File: src/rtl/serial_alu_ctrl.sv
// serial_alu_ctrl: bit-serial ALU sequencer built around a single 1-bit ALU slice.
// One operand bit is evaluated per clock, LSB first; an operation takes WIDTH
// RUN cycles and ends with a one-cycle done pulse.
//
// Ports
//   clk        single clock, rising edge
//   rst_n      synchronous active-low reset
//   start      request a new operation (sampled only in IDLE)
//   op[2:0]    0 AND, 1 OR, 2 ADD, 3 SUB, 4 NOR, 5 SLT, 6-7 invalid
//   a, b       operands, latched on the accepting edge
//   result     registered result, held until the next accepted start
//   carry_out  final carry of ADD/SUB
//   overflow   signed overflow of ADD/SUB/SLT
//   zero       result == 0
//   busy       high in RUN and DONE
//   done       one-cycle pulse when result and flags are valid
//
// state  | meaning
// IDLE   | waiting for start; outputs hold the last result
// RUN    | one slice evaluation per cycle, WIDTH cycles
// DONE   | result/flags valid, done asserted for this single cycle

module alu_slice (
   input  logic       i_a,
   input  logic       i_b,
   input  logic       i_ainv,
   input  logic       i_binv,
   input  logic       i_cin,
   input  logic [1:0] i_sel,
   output logic       o_bit,
   output logic       o_cout
);
   logic w_a;
   logic w_b;

   assign w_a    = i_ainv ? ~i_a : i_a;
   assign w_b    = i_binv ? ~i_b : i_b;
   assign o_cout = (w_a & w_b) | (i_cin & (w_a ^ w_b));

   always_comb begin
      o_bit = 1'b0;
      case (i_sel)
         2'd0:    o_bit = w_a & w_b;
         2'd1:    o_bit = w_a | w_b;
         2'd2:    o_bit = w_a ^ w_b ^ i_cin;
         default: o_bit = 1'b0;
      endcase
   end
endmodule

module serial_alu_ctrl #(
   parameter int WIDTH = 8
) (
   input  logic             clk,
   input  logic             rst_n,
   input  logic             start,
   input  logic [2:0]       op,
   input  logic [WIDTH-1:0] a,
   input  logic [WIDTH-1:0] b,
   output logic [WIDTH-1:0] result,
   output logic             carry_out,
   output logic             overflow,
   output logic             zero,
   output logic             busy,
   output logic             done
);
   localparam int IW = (WIDTH > 2) ? $clog2(WIDTH) : 1;
   localparam logic [IW-1:0] IDX_LAST = IW'(WIDTH - 1);

   localparam logic [2:0] OP_AND = 3'd0;
   localparam logic [2:0] OP_OR  = 3'd1;
   localparam logic [2:0] OP_ADD = 3'd2;
   localparam logic [2:0] OP_SUB = 3'd3;
   localparam logic [2:0] OP_NOR = 3'd4;
   localparam logic [2:0] OP_SLT = 3'd5;

   typedef enum logic [1:0] {
      S_IDLE = 2'd0,
      S_RUN  = 2'd1,
      S_DONE = 2'd2
   } state_t;

   state_t           r_state;
   state_t           w_next;
   logic [WIDTH-1:0] r_a;
   logic [WIDTH-1:0] r_b;
   logic [2:0]       r_op;
   logic [IW-1:0]    r_idx;
   logic             r_carry;
   logic [WIDTH-1:0] r_shift;
   logic [WIDTH-1:0] r_result;
   logic             r_carry_out;
   logic             r_overflow;
   logic             r_zero;

   logic             w_accept;
   logic             w_last;
   logic             w_ainv;
   logic             w_binv;
   logic [1:0]       w_sel;
   logic             w_bit;
   logic             w_cout;
   logic             w_ovf;
   logic [WIDTH-1:0] w_shift_next;
   logic [WIDTH-1:0] w_res_final;
   logic             w_c_final;
   logic             w_v_final;

   assign w_accept = (r_state == S_IDLE) && start;
   assign w_last   = (r_state == S_RUN) && (r_idx == IDX_LAST);

   always_comb begin
      w_next = r_state;
      case (r_state)
         S_IDLE:  if (start) w_next = S_RUN;
         S_RUN:   if (r_idx == IDX_LAST) w_next = S_DONE;
         S_DONE:  w_next = S_IDLE;
         default: w_next = S_IDLE;
      endcase
   end

   // Slice controls {Ainv, Binv, operation}; SLT is evaluated as a subtraction.
   always_comb begin
      w_ainv = 1'b0;
      w_binv = 1'b0;
      w_sel  = 2'd0;
      case (r_op)
         OP_AND: w_sel = 2'd0;
         OP_OR:  w_sel = 2'd1;
         OP_ADD: w_sel = 2'd2;
         OP_SUB: begin w_binv = 1'b1; w_sel = 2'd2; end
         OP_NOR: begin w_ainv = 1'b1; w_binv = 1'b1; w_sel = 2'd0; end
         OP_SLT: begin w_binv = 1'b1; w_sel = 2'd2; end
         default: w_sel = 2'd0;
      endcase
   end

   alu_slice u_slice (
      .i_a    (r_a[0]),
      .i_b    (r_b[0]),
      .i_ainv (w_ainv),
      .i_binv (w_binv),
      .i_cin  (r_carry),
      .i_sel  (w_sel),
      .o_bit  (w_bit),
      .o_cout (w_cout)
   );

   // On the last RUN cycle r_carry is the carry into the MSB.
   assign w_ovf        = r_carry ^ w_cout;
   assign w_shift_next = {w_bit, r_shift[WIDTH-1:1]};

   always_comb begin
      w_res_final = w_shift_next;
      w_c_final   = 1'b0;
      w_v_final   = 1'b0;
      case (r_op)
         OP_AND, OP_OR, OP_NOR: w_res_final = w_shift_next;
         OP_ADD, OP_SUB: begin
            w_c_final = w_cout;
            w_v_final = w_ovf;
         end
         OP_SLT: begin
            w_res_final = {{(WIDTH-1){1'b0}}, w_bit ^ w_ovf};
            w_v_final   = w_ovf;
         end
         default: w_res_final = '0;
      endcase
   end

   always_ff @(posedge clk) begin
      if (!rst_n) begin
         r_state     <= S_IDLE;
         r_a         <= '0;
         r_b         <= '0;
         r_op        <= 3'd0;
         r_idx       <= '0;
         r_carry     <= 1'b0;
         r_shift     <= '0;
         r_result    <= '0;
         r_carry_out <= 1'b0;
         r_overflow  <= 1'b0;
         r_zero      <= 1'b0;
      end else begin
         r_state <= w_next;
         if (w_accept) begin
            r_a         <= a;
            r_b         <= b;
            r_op        <= op;
            r_idx       <= '0;
            r_carry     <= (op == OP_SUB) || (op == OP_SLT);
            r_shift     <= '0;
            r_result    <= '0;
            r_carry_out <= 1'b0;
            r_overflow  <= 1'b0;
            r_zero      <= 1'b0;
         end else if (r_state == S_RUN) begin
            r_a     <= r_a >> 1;
            r_b     <= r_b >> 1;
            r_carry <= w_cout;
            r_idx   <= r_idx + IW'(1);
            r_shift <= w_shift_next;
            if (w_last) begin
               r_result    <= w_res_final;
               r_carry_out <= w_c_final;
               r_overflow  <= w_v_final;
               r_zero      <= (w_res_final == '0);
            end
         end
      end
   end

   assign result    = r_result;
   assign carry_out = r_carry_out;
   assign overflow  = r_overflow;
   assign zero      = r_zero;
   assign busy      = (r_state != S_IDLE);
   assign done      = (r_state == S_DONE);
endmodule
File: config.mk
export PLATFORM = asap7
export DESIGN_NAME = serial_alu_ctrl
export DESIGN_NICKNAME = d
export VERILOG_FILES = /design/src/rtl/serial_alu_ctrl.sv
export SDC_FILE = /design/constraint.sdc
export NUM_CORES = 1
export LEC_CHECK = 0
export ABC_CLOCK_PERIOD_IN_PS = 715
export BUFFER_PORTS_ARGS = -buffer_cell BUFx2_ASAP7_75t_R
export CAP_MARGIN = 20
export CORE_ASPECT_RATIO = 0.7
export CORE_MARGIN = 1
export CORE_UTILIZATION = 58
export CORNER = TC
export DETAILED_ROUTE_END_ITERATION = 12
export GPL_TIMING_DRIVEN = 0
export PLACE_DENSITY = 0.82
export RECOVER_POWER = 25
export SYNTH_ARGS = -nofsm -noshare
export SYNTH_HDL_FRONTEND = slang
export SYNTH_SLANG_ARGS = --single-unit
export TNS_END_PERCENT = 100
File: constraint.sdc
# times in ps, capacitances in fF
create_clock -name clk -period 715 [get_ports clk]
set_input_delay 35.75 -clock clk [delete_from_list [all_inputs] [get_ports clk]]
set_output_delay 35.75 -clock clk [all_outputs]
set_load 0.5 [all_outputs]
* Yosys cells after proc, flatten, opt, wreduce, memory -nomap -nowiden *
Cells that the tools add are included.

word-level totals
  flip-flop bits (word level) = 44
  input port bits = 22
  output and inout port bits = 13
  logic and storage cells = 71

cells by class
  $add $sub $neg = 1
  equality and inequality tests = 14
  muxes and demuxes = 18
  bitwise logic cells = 11
  reduce and logical (&&, ||, !) cells = 16

operator list
  cell                   number
  $mux W8                4
  $pmux W8 S2            1
  $eq A3 B3 Y1 const B   4
  $eq A3 B2 Y1 const B   3
  $logic_not A8 Y1       1
  $mux W1                8
  $pmux W2 S2            2
  $reduce_or A3 Y1       2
  $reduce_or A5 Y1       1
  $eq A2 B1 Y1 const B   2
  $eq A2 B2 Y1 const B   2
  $logic_not A2 Y1       2
  $mux W2                2
  $ne A2 B2 Y1 const B   2
  $reduce_and A2 Y1      2
  $reduce_bool A2 Y1     2
  $reduce_or A2 Y1       2
  $xor A1 B1 Y1          4
  $add A3 B1 Y3 const B  1
  $eq A3 B1 Y1 const B   1
  $logic_not A3 Y1       1
  $not A1 Y1             3
  $pmux W1 S3            1
  $and A1 B1 Y1          2
  other kinds (3)        5

* Longest topological paths before layout *
Gate-level depths: netlist of run 1.

  depth in word-level cells = 11
  depth in mapped cells = 11
  mapped depth without buffers = 10

* Modules after synthesis *
A second synthesis of run 1 with hierarchy kept.

unflattened totals
  cells, all modules = 249
  area, all modules = 31.420 um^2

modules (own cells, without submodules)
  module           times used  cells an instance  area each (um^2)  sequential area each (um^2)
  serial_alu_ctrl  1           241                30.414            12.539
  alu_slice        1           8                  1.006             0.000

* Worst setup path after synthesis of run 1 *
No wires, ideal clock.

  path kind = register to register
  start point = register r_op[2]
  end point = register r_zero, in the netlist zero
  library setup time = 20.4 ps
  arrival time = 373.1 ps
  data required time = 694.6 ps
  path slack = 321.5 ps
  stages on the path, launching flop included = 12
  path buffers = 1
  clock period less this slack = 393.5 ps
  cell sequence = DFFHQNx1 > BUFx3 > INVx1 > OR3x1 > OA21x2 > XNOR2x2 > FAx1 > OR3x1 > OA21x2 > XNOR2x2 > OA22x2 > AO32x1

between the ends
  cells in the longest elaborated chain, start to end = 11
  elaborated cells between the ends (all ways) = 28
  classes of those cells = eq/ne (7); mux (7); bitwise (8); reduce/logical (6)

ends and longest elaborated chain
  element                                       line      RTL
  from (decl)                                   87        logic [2:0] r_op;
  from (signal assigned)                        189       r_op <= op;
  $eq A3 B3 Y1 or $eq A3 B2 Y1 (tied branches)  127, 157
  $reduce_or A3 Y1 (no line)                    --
  $mux W1                                       127       case (r_op)
  $mux W1                                       37        assign w_b = i_binv ? ~i_b : i_b;
  $xor A1 B1 Y1                                 38, 45
  $and A1 B1 Y1                                 38        assign o_cout = (w_a & w_b) | (i_cin & (w_a ^ w_b));
  $or A1 B1 Y1                                  38
  $xor A1 B1 Y1                                 150       assign w_ovf = r_carry ^ w_cout;
  $xor A1 B1 Y1                                 164       w_res_final = {{(WIDTH-1){1'b0}}, w_bit ^ w_ovf};
  $pmux W8 S2 (*)                               157       case (r_op)
  $logic_not A8 Y1 (*)                          207       r_zero <= (w_res_final == '0);
  to (signal assigned)                          207
  to (decl)                                     94        logic r_zero;

Every way passes the cells marked *; elsewhere a longest branch is shown, timed or not.
A chain may end at the register's enable or synchronous reset.

* Worst setup path after layout of run 1 *
Same ends and word-level chain as after synthesis.

==> impl_metrics.tcl, run 1 <==
set metrics [dict create \
    antenna_cells 0 \
    crit_buf_inv 2 \
    die_outline_height_um 8.00 \
    worst_hold_check_path_type "input pin to register" \
    drtPass1Iterations 3 \
    maxSlewHeadroom_pct 72.9 \
    post_route_antenna_net_violation_count 0 \
    starting_density_pct 61.6 \
    cell_with_the_most_instances_after_synthesis "DFFHQNx1" \
    outcome "completed" \
    placed_cells_incl_taps 309 \
    post-route-period-util_pct 58.0 \
    synth_area_leaders "DFFHQNx1 42%, OA21x2 6.5%, INVx1 6.0%, AO32x1 5.9%, OA211x2 5.1%" \
    count_of_final_max_slew_check_failures 0 \
    yosys_warnings 1 \
    synth_largest_area_cell "DFFHQNx1" \
    first_global_vias 2021 \
    drt-wirelength-per-cell_um 1.67 \
    avgViaCountPerCell 6.75 \
    critical_path_class "register to register" \
    htree_num_levels 2 \
    cells_traversed_along_the_worst_timing_path "BUFx3, INVx1, OR3x1, OA21x2, XNOR2x2, FAx1, OR3x1, OA21x2, XNOR2x2, OA22x2, AO32x1" \
    setup_total_negative_slack_ps 0 \
    final_layout_size_suffix_gt1_share_pct 37.9 \
    cp_max_fo 10 \
    dr_vias 2152 \
    drc 0 \
    clock_sinks 43 \
    track_usage_pct 8.05 \
    design.portCount 35 \
    syn-instance-count 233 \
    max_cap_viol_count 0 \
    rsz0062_at_grt "false" \
    critical-path-max-stage-delay_ps 77 \
    max_freq_ghz 2.41 \
    synth_top_flop_cell "DFFHQNx1" \
    endpoint_kind "register" \
    fillCellCount 269 \
    number_of_flip_flops_and_latches_in_the_synthesized_netlist 43 \
    totalPowerFinal_uw 146 \
    gp_congestion 0.517 \
    crit_family "compound AO/OA/AOI/OAI gates" \
    critical-path-slowest-cell "FAx1" \
    stdcell_count 319 \
    clk_latency_ps 55 \
    grt_remaining_overflow 0 \
    design.final.nets 299 \
    hp-start "rst_n" \
    timing_hold_violations_final 0 \
    power.ir.vdd_worst_v 0.00152 \
    ys_async_sr_fraction_pct 0 \
    netlist.area_leader.share_pct 42.1 \
    r2r_start "r_op[2]$_SDFFE_PN0P_" \
    final_core_utilization_pct 70.9 \
    areaGrowthSynthToFinish_pct 15.2 \
    tightestPinTransition_ps 86.6 \
    die_width_um 10.6 \
    critical_path_required_ps 758 \
    setup.worst_path.start_class "register" \
    timing.critical_path.arrival_ps 458 \
    power-per-cell-area_nw_per_um2 4250 \
    tritoncts.num_buffers 5 \
    post_synth_most_frequent_cells "43 x DFFHQNx1, 41 x INVx1, 19 x OA21x2" \
    place_hpwl_um 412 \
    synth_area_per_inst_um2 0.128 \
    report.final.setup_viol 0 \
    core_um2 48.4 \
    max-clock-path-buffers 2 \
    yosysSeqAreaShare_pct 42.1 \
    grt_start_max_net_pins 13 \
    synth.net_count 256 \
    port_buffers 34 \
    cts_root_buffer "BUFx2" \
    initialDrtViolationCount 95 \
    std_cell_rows 21 \
    cts_tree "done" \
    mappedNetlistArea_um2 29.8 \
    synth.distinct_cells 28 \
    grt_first_pass_wirelength_um 896 \
    cp-startpoint "r_op[2]$_SDFFE_PN0P_" \
    cts.clk_slew.worst_paths_ps 39 \
    post-route-min-period_ps 415 \
    fin_worst_skew_ps 5.85 \
    power.static_leakage_uw 0.0300 \
    finalWirelength_um 533 \
    floorplan.die_area_um2 84.5 \
]
-- sequential cells by signal (all words and copies together), names as in the netlist --
register and cells:
r_state 2, r_op 3, r_a 8, carry_out 1
overflow 1, r_b 8, result 8, r_idx 3
r_carry 1, r_shift 7, zero 1
-- cell type report --
| type | instances | area (um2) | area share (%) |
|---|---|---|---|
| repair buffers | 36 | 2.62 | 7.65 |
| well taps | 42 | 1.22 | 3.57 |
| inverters | 42 | 1.90 | 5.52 |
| clock buffers | 8 | 0.714 | 2.08 |
| flip-flops and latches | 43 | 12.5 | 36.5 |
| multi-input cells | 135 | 14.3 | 41.8 |
| plain buffers | 13 | 0.991 | 2.89 |
-- per-layer routing --
metal	up-vias	track usage (%)	routed length (um)
M5	0	3.26	26
M1	879	-	-
M4	26	2.97	64
M3	155	13.4	222
M7	-	0	0
M6	0	0	0
M2	1092	20.4	220
-- report_power, final --
part	internal (uW)	switching [uW]
Clock	15.7	22.1
Combinational	15.2	14.2
Sequential	75.1	3.48
-- placed cells by master (no fill, tap or decap), types with 4 or more instances in the layout --
cell | synthesis | layout
BUFx2 | 9 | 53
DFFHQNx1 | 43 | 43
INVx1 | 41 | 41
OA21x2 | 19 | 19
NOR2x1 | 15 | 15
AO32x1 | 15 | 15
OR3x1 | 13 | 14
OA211x2 | 13 | 13
AO21x1 | 12 | 12
NAND2x1 | 9 | 9
AND3x1 | 7 | 7
OAI22x1 | 7 | 7
XNOR2x2 | 5 | 5
AND2x2 | 4 | 4
-- cells by family after synthesis --
kind of cell	count (synthesis)	synth area share [%]
XOR/XNOR	6	3.23
AO/OA/AOI/OAI	74	27.8
flip-flops	43	42.1
AND/OR/NAND/NOR	53	16.0
buffers and inverters	55	9.74
adder cells (fa/ha/maj)	2	1.13
-- worst register-to-register path: cells and delay by family (launching register included) --
family / cells / stage delay [ps]
buf+inv: 2 / 55
flops: 1 / 54
xor+xnor: 2 / 66
compound gates: 4 / 90
simple gates: 2 / 64
fa+ha+maj: 1 / 77
-- per-stage QoR --
stage	setup WS (ps)	hold slack, ps	cell area [um2]
CTS	299	15.0	34.4
global placement	301	52.1	33.5
finish	300	14.3	34.3
global route	286	11.9	34.3
detailed placement	300	52.3	33.5
floorplan	321	45.7	29.8
-- final timing paths --
| kind | endpoint | slack (ps) | depth (start not counted) |
|---|---|---|---|
| worst max-delay path | zero$_SDFFE_PP0P_ | 300 | 11 |
| worst min-delay path | zero$_SDFFE_PP0P_ | 14 | 3 |
| worst max register to register | zero$_SDFFE_PP0P_ | 300 | 11 |
| worst min register to register | result[0]$_SDFFE_PP0P_ | 51 | 1 |
-- what timing repair did --
action,in CTS,in global routing
hold endpoints to repair,2,0
setup endpoints to repair,0,0
hold buffers,2,0
setup buffers,0,0
resized for setup,0,0
Note: power is estimated with default switching activity, not from simulation.
==> run 2, diff against run 1 <==
--- a/config.mk
+++ b/config.mk
@@ -5,16 +5,16 @@
 export SDC_FILE = /design/constraint.sdc
 export NUM_CORES = 1
 export LEC_CHECK = 0
-export ABC_CLOCK_PERIOD_IN_PS = 715
+export ABC_CLOCK_PERIOD_IN_PS = 425
 export BUFFER_PORTS_ARGS = -buffer_cell BUFx2_ASAP7_75t_R
 export CAP_MARGIN = 20
 export CORE_ASPECT_RATIO = 0.7
 export CORE_MARGIN = 1
-export CORE_UTILIZATION = 58
+export CORE_UTILIZATION = 57
 export CORNER = TC
 export DETAILED_ROUTE_END_ITERATION = 12
 export GPL_TIMING_DRIVEN = 0
-export PLACE_DENSITY = 0.82
+export PLACE_DENSITY = 0.81
 export RECOVER_POWER = 25
 export SYNTH_ARGS = -nofsm -noshare
 export SYNTH_HDL_FRONTEND = slang
==> constraint.sdc (replaced) <==
# times in ps, capacitances in fF
create_clock -name clk -period 425 [get_ports clk]
set_input_delay 21.25 -clock clk [delete_from_list [all_inputs] [get_ports clk]]
set_output_delay 21.25 -clock clk [all_outputs]
set_load 0.5 [all_outputs]
==> run 2 against run 1 <==
Effect of this change:
- die area rose by 1.4%
- routed wire length fell by 3.6%
- via count rose by 0.51%
- clock skew rose by 0.22 ps
- first-iteration DRC count fell by 18%
- global-route usage fell by 0.74 points
- worst setup slack got worse by 290 ps
- sequential share of layout area fell by 0.88 points
- sequential power rose by 68%
- largest cell class unchanged
==> impl_metrics.tcl, run 2 (same netlist as run 1, synthesis figures left out) <==
set metrics [dict create \
    cts_root_buffer "BUFx2" \
    htree_num_levels 2 \
    most_common_cell_after_layout_fill_and_taps_aside "BUFx2" \
    max_cap_viol_count 0 \
    initialDrtViolationCount 78 \
    power.ir.vdd_worst_v 0.00323 \
    outcome "completed" \
    power-per-cell-area_nw_per_um2 7500 \
    power.static_leakage_uw 0.0310 \
    areaGrowthSynthToFinish_pct 18.1 \
    final_layout_size_suffix_gt1_share_pct 39.4 \
    grt_start_max_net_pins 14 \
    final_core_utilization_pct 69.0 \
    report.final.setup_viol 0 \
    grt_util_m4_pct 3.06 \
    timing_hold_violations_final 0 \
    max_freq_ghz 2.42 \
    fin_worst_skew_ps 6.07 \
    grt_util_m2_pct 18.8 \
    max-clock-path-buffers 2 \
    setup_total_negative_slack_ps 0 \
    gp_congestion 0.513 \
    endpoint_kind "register" \
    count_of_final_max_slew_check_failures 0 \
    track_usage_pct 7.31 \
    grt_remaining_overflow 0 \
    cts_tree "done" \
    dr_vias 2163 \
    drtPass1Iterations 2 \
    starting_density_pct 58.4 \
    worst_hold_check_path_type "input pin to register" \
    maxSlewHeadroom_pct 73.3 \
    cts.clk_slew.worst_paths_ps 39 \
    top_library_cells_by_usage_in_the_layout_fill_and_taps_aside "57 x BUFx2, 43 x DFFHQNx1, 41 x INVx1" \
    post_route_antenna_net_violation_count 0 \
    place_hpwl_um 393 \
    post-route-period-util_pct 97.2 \
    first_global_vias 1947 \
    critical_path_class "register to register" \
    timing.critical_path.arrival_ps 456 \
    ctsResizeCount 0 \
    core_um2 51.0 \
    grt_first_pass_wirelength_um 827 \
    cp_max_fo 10 \
    critical_path_required_ps 468 \
    die_width_um 10.6 \
    rsz0062_at_grt "false" \
    avgViaCountPerCell 6.59 \
    port_buffers 34 \
    tightestPinTransition_ps 85.6 \
    post-route-min-period_ps 413 \
    std_cell_rows 22 \
    global_route.usage.m3_pct 12.1 \
    drc 0 \
    floorplan.die_area_um2 85.6 \
    clk_latency_ps 54 \
    setup.worst_path.start_class "register" \
    clock_sinks 43 \
    design.portCount 35 \
    antenna_cells 0 \
    gr-max-usage-layer "M2" \
    drt-wirelength-per-cell_um 1.57 \
    finalWirelength_um 514 \
    timing.hold.ws_ps 1.98 \
    die_outline_height_um 8.05 \
    tritoncts.num_buffers 5 \
    design.final.nets 306 \
]
## run 2: cell count changes in the layout (fill, tap and decap cells not counted)
cell / previous run / this run
BUFx10: 1 / 3
BUFx2: 53 / 57
BUFx3: 3 / 4
## run 2: cell type report
cell class              count  area (um2)
repair buffers             43        3.15
flip-flops and latches     43        12.5
multi-input cells         135        14.3
well taps                  44        1.28
fillers                   282        15.8
clock buffers               8       0.977
plain buffers              13       0.991
inverters                  42        1.90
## run 2: worst paths after layout
check	slack [ps]	endpoint	cells past startpoint	startpoint
hold reg to reg	50	result[0]$_SDFFE_PP0P_	1	result[0]$_SDFFE_PP0P_
hold / removal	2	r_a[0]$_SDFFE_PN0P_	3	a[0]
setup reg to reg	12	zero$_SDFFE_PP0P_	12	r_op[2]$_SDFFE_PN0P_
setup / recovery	12	zero$_SDFFE_PP0P_	12	r_op[2]$_SDFFE_PN0P_
## run 2: per-layer routing
layer,vias up,wire length (um),share of wire [%]
M1,893,-,-
M2,1123,219,43
M3,121,221,43
M4,26,53,10
M5,0,20,3.9
M6,0,0,0
M7,-,0,0
## run 2: stage by stage
stage	area [um2]	total power [uW]	setup WS, ps	instances
5_1_grt	35.2	270	3.40	328
3_3_place_gp	33.5	186	10.3	311
4_1_cts	34.7	262	9.06	322
2_1_floorplan	29.8	178	31.5	233
6_report	35.2	264	12.0	328
3_5_place_dp	33.5	187	11.8	311
## run 2: power breakdown
group          switching, uW  internal (uW)
registers               5.85            126
clock network           38.0           41.5
logic                   24.4           27.7
## run 2: critical path: stages (launching register included)
cell and delay [ps]:
DFFHQNx1 55, BUFx3 29, INVx1 26, OR3x1 24
OA21x2 22, XNOR2x2 37, FAx1 56, BUFx3 27
OR3x1 29, OA21x2 19, XNOR2x2 28, OA22x2 24
AO32x1 24
## run 2: repair_timing
item | CTS | global route
hold buffers | 3 | 5
endpoints found under the hold margin | 3 | 5
endpoints found under the setup margin | 0 | 1
setup buffers | 0 | 1
==> run 3, diff against run 2 <==
--- a/config.mk
+++ b/config.mk
@@ -5,7 +5,7 @@
 export SDC_FILE = /design/constraint.sdc
 export NUM_CORES = 1
 export LEC_CHECK = 0
-export ABC_CLOCK_PERIOD_IN_PS = 425
+export ABC_CLOCK_PERIOD_IN_PS = 430
 export BUFFER_PORTS_ARGS = -buffer_cell BUFx2_ASAP7_75t_R
 export CAP_MARGIN = 20
 export CORE_ASPECT_RATIO = 0.7
==> constraint.sdc (replaced) <==
# times in ps, capacitances in fF
create_clock -name clk -period 430 [get_ports clk]
set_input_delay 21.5 -clock clk [delete_from_list [all_inputs] [get_ports clk]]
set_output_delay 21.5 -clock clk [all_outputs]
set_load 0.5 [all_outputs]
==> run 3 against run 2 <==
Effect of this change:
- sequential power is essentially flat
- register-to-register slack is essentially flat
- largest cell class unchanged
- sequential share of layout area grew 0.24 points
- critical path type unchanged
- critical path depth shrank 1
- highest routed layer unchanged
==> impl_metrics.tcl, run 3 (same netlist as run 1, synthesis figures left out) <==
set metrics [dict create \
    most_common_cell_after_layout_fill_and_taps_aside "BUFx2" \
    areaGrowthSynthToFinish_pct 17.3 \
    port_buffers 34 \
    clk_latency_ps 54 \
    design.final.nets 303 \
    antenna_cells 0 \
    max_cap_viol_count 0 \
    route.m3.wl_um 214 \
    die_width_um 10.6 \
    power-per-cell-area_nw_per_um2 7420 \
    worst_r2r_endpoint "zero$_SDFFE_PP0P_" \
    floorplan.die_area_um2 85.6 \
    worstHoldEndpoint "r_a[2]$_SDFFE_PN0P_" \
    critical-path-slowest-cell "FAx1" \
    die_outline_height_um 8.05 \
    power.static_leakage_uw 0.0308 \
    clkPwrFrac_pct 30.5 \
    finalWirelength_um 513 \
    fillCellCount 284 \
    top_library_cells_by_usage_in_the_layout_fill_and_taps_aside "55 x BUFx2, 43 x DFFHQNx1, 41 x INVx1" \
    dr_vias 2152 \
    gp_congestion 0.513 \
    power.ir.vdd_worst_v 0.00320 \
    tightestPinTransition_ps 84.7 \
    max-clock-path-buffers 2 \
    setup_total_negative_slack_ps 0 \
    part_of_the_total_power_dissipated_in_combinational_logic_pct 19.1 \
    number_of_cells_on_the_worst_reg_to_reg_path 11 \
    std_cell_rows 22 \
    post-route-min-period_ps 417 \
    grt_remaining_overflow 0 \
    power.share.sequential_pct 50.4 \
    drtPass1Iterations 4 \
    cts.clk_slew.worst_paths_ps 39 \
    report.final.setup_viol 0 \
    critical_path_class "register to register" \
    postCtsSetupRepairBufs 0 \
    track_usage_pct 7.31 \
    r2r_start "r_op[2]$_SDFFE_PN0P_" \
    fin_worst_skew_ps 6.09 \
    cts_root_buffer "BUFx2" \
    power.switching_uw 67.3 \
    starting_density_pct 58.4 \
    hp-start "a[2]" \
    crit_family "compound AO/OA/AOI/OAI gates" \
    cells_traversed_along_the_worst_timing_path "BUFx3, INVx1, OR3x1, OA21x2, XNOR2x2, FAx1, OR3x1, OA21x2, XNOR2x2, OA22x2, AO32x1" \
    critical_path_required_ps 473 \
    drt-wirelength-per-cell_um 1.58 \
    hold-path-cell-count 3 \
    cp_max_fo 10 \
    sequential_cell_area_um2 12.5 \
    grt_first_pass_wirelength_um 827 \
    post_route_antenna_net_violation_count 0 \
    cts_tree "done" \
    outcome "completed" \
    clock_sinks 43 \
    sw_frac_of_total_pct 26.0 \
    drc 0 \
    core_um2 51.0 \
    count_of_final_max_slew_check_failures 0 \
    setup.worst_path.start_class "register" \
    first_global_vias 1947 \
    htree_num_levels 2 \
    final_layout_size_suffix_gt1_share_pct 38.8 \
    endpoint_kind "register" \
    timing.critical_path.arrival_ps 459 \
    multi_input_comb_area_um2 14.3 \
    design.portCount 35 \
    max_freq_ghz 2.40 \
    rsz0062_at_grt "false" \
    grt_start_max_net_pins 14 \
    setup.reg_to_reg.worst_slack_ps 13 \
    timing_hold_violations_final 0 \
    post-route-period-util_pct 96.9 \
    final_core_utilization_pct 68.5 \
    detailroute.wirelength.m4_um 55 \
    crit_buf_inv 2 \
    tritoncts.num_buffers 5 \
    initialDrtViolationCount 87 \
    wl_m2_um 222 \
    critical-path-max-stage-delay_ps 75 \
    place_hpwl_um 393 \
    intPower_uw 192 \
    maxSlewHeadroom_pct 73.5 \
    avgViaCountPerCell 6.62 \
    worst_hold_check_path_type "input pin to register" \
]
run 3: changes by cell type in the layout (fill, tap and decap cells not counted):
cell,before,now
BUFx2,57,55
BUFx3,4,3
run 3: routing by layer:
layer	global-route usage, %	up-vias	part of all wire [%]
M7	0	-	0
M6	0	0	0
M5	2.30	0	4.1
M4	3.06	26	11
M3	12.1	126	42
M2	18.8	1113	43
M1	-	887	-
run 3: worst max path at each step:
stage                         start                end  slack (ps)  cells past startpoint
3_5_place_dp   r_op[2]$_SDFFE_PN0P_  zero$_SDFFE_PP0P_          17                     11
3_3_place_gp   r_op[2]$_SDFFE_PN0P_  zero$_SDFFE_PP0P_          15                     11
6_report       r_op[2]$_SDFFE_PN0P_  zero$_SDFFE_PP0P_          13                     11
5_1_grt        r_op[2]$_SDFFE_PN0P_  zero$_SDFFE_PP0P_           2                     11
4_1_cts        r_op[2]$_SDFFE_PN0P_  zero$_SDFFE_PP0P_          14                     11
2_1_floorplan  r_op[2]$_SDFFE_PN0P_  zero$_SDFFE_PP0P_          36                     11
run 3: area by class of cell:
class | count | area share, %
timing repair buffer | 40 | 8.35
tap | 44 | 3.67
clock buffer | 8 | 2.80
multi-input combinational | 135 | 41.0
sequential | 43 | 35.9
buffer | 13 | 2.84
inverter | 42 | 5.43
run 3: metrics by stage:
step / cell area [um2] / cells / setup slack [ps] / hold slack [ps] / power (uW)
2_1_floorplan: 29.8 / 233 / 36.5 / 31.5 / 176
3_3_place_gp: 33.5 / 311 / 15.3 / 49.9 / 184
3_5_place_dp: 33.5 / 311 / 16.8 / 50.2 / 184
4_1_cts: 34.7 / 322 / 14.1 / 1.58 / 259
5_1_grt: 34.9 / 325 / 1.82 / 0.0401 / 265
6_report: 34.9 / 325 / 13.2 / 1.52 / 259
run 3: what timing repair did:
| item | in CTS | in global routing |
|---|---|---|
| hold buffers | 3 | 3 |
| hold endpoints to repair | 3 | 3 |
| resized for setup | 0 | 0 |
run 3: power by group through the flow:
stage          logic (uW)  clock network [uW]  registers, uW
6_report             49.4                79.0            131
3_3_place_gp         48.1                   0            136
5_1_grt              51.5                82.1            131
4_1_cts              49.0                79.2            131
2_1_floorplan        40.9                   0            135
3_5_place_dp         48.4                   0            136
run 3: worst reg2reg max path: stages, from the launching register on:
cell and delay (ps):
DFFHQNx1 55, BUFx3 29, INVx1 27, OR3x1 24
OA21x2 22, XNOR2x2 38, FAx1 75, OR3x1 40
OA21x2 19, XNOR2x2 28, OA22x2 24, AO32x1 25
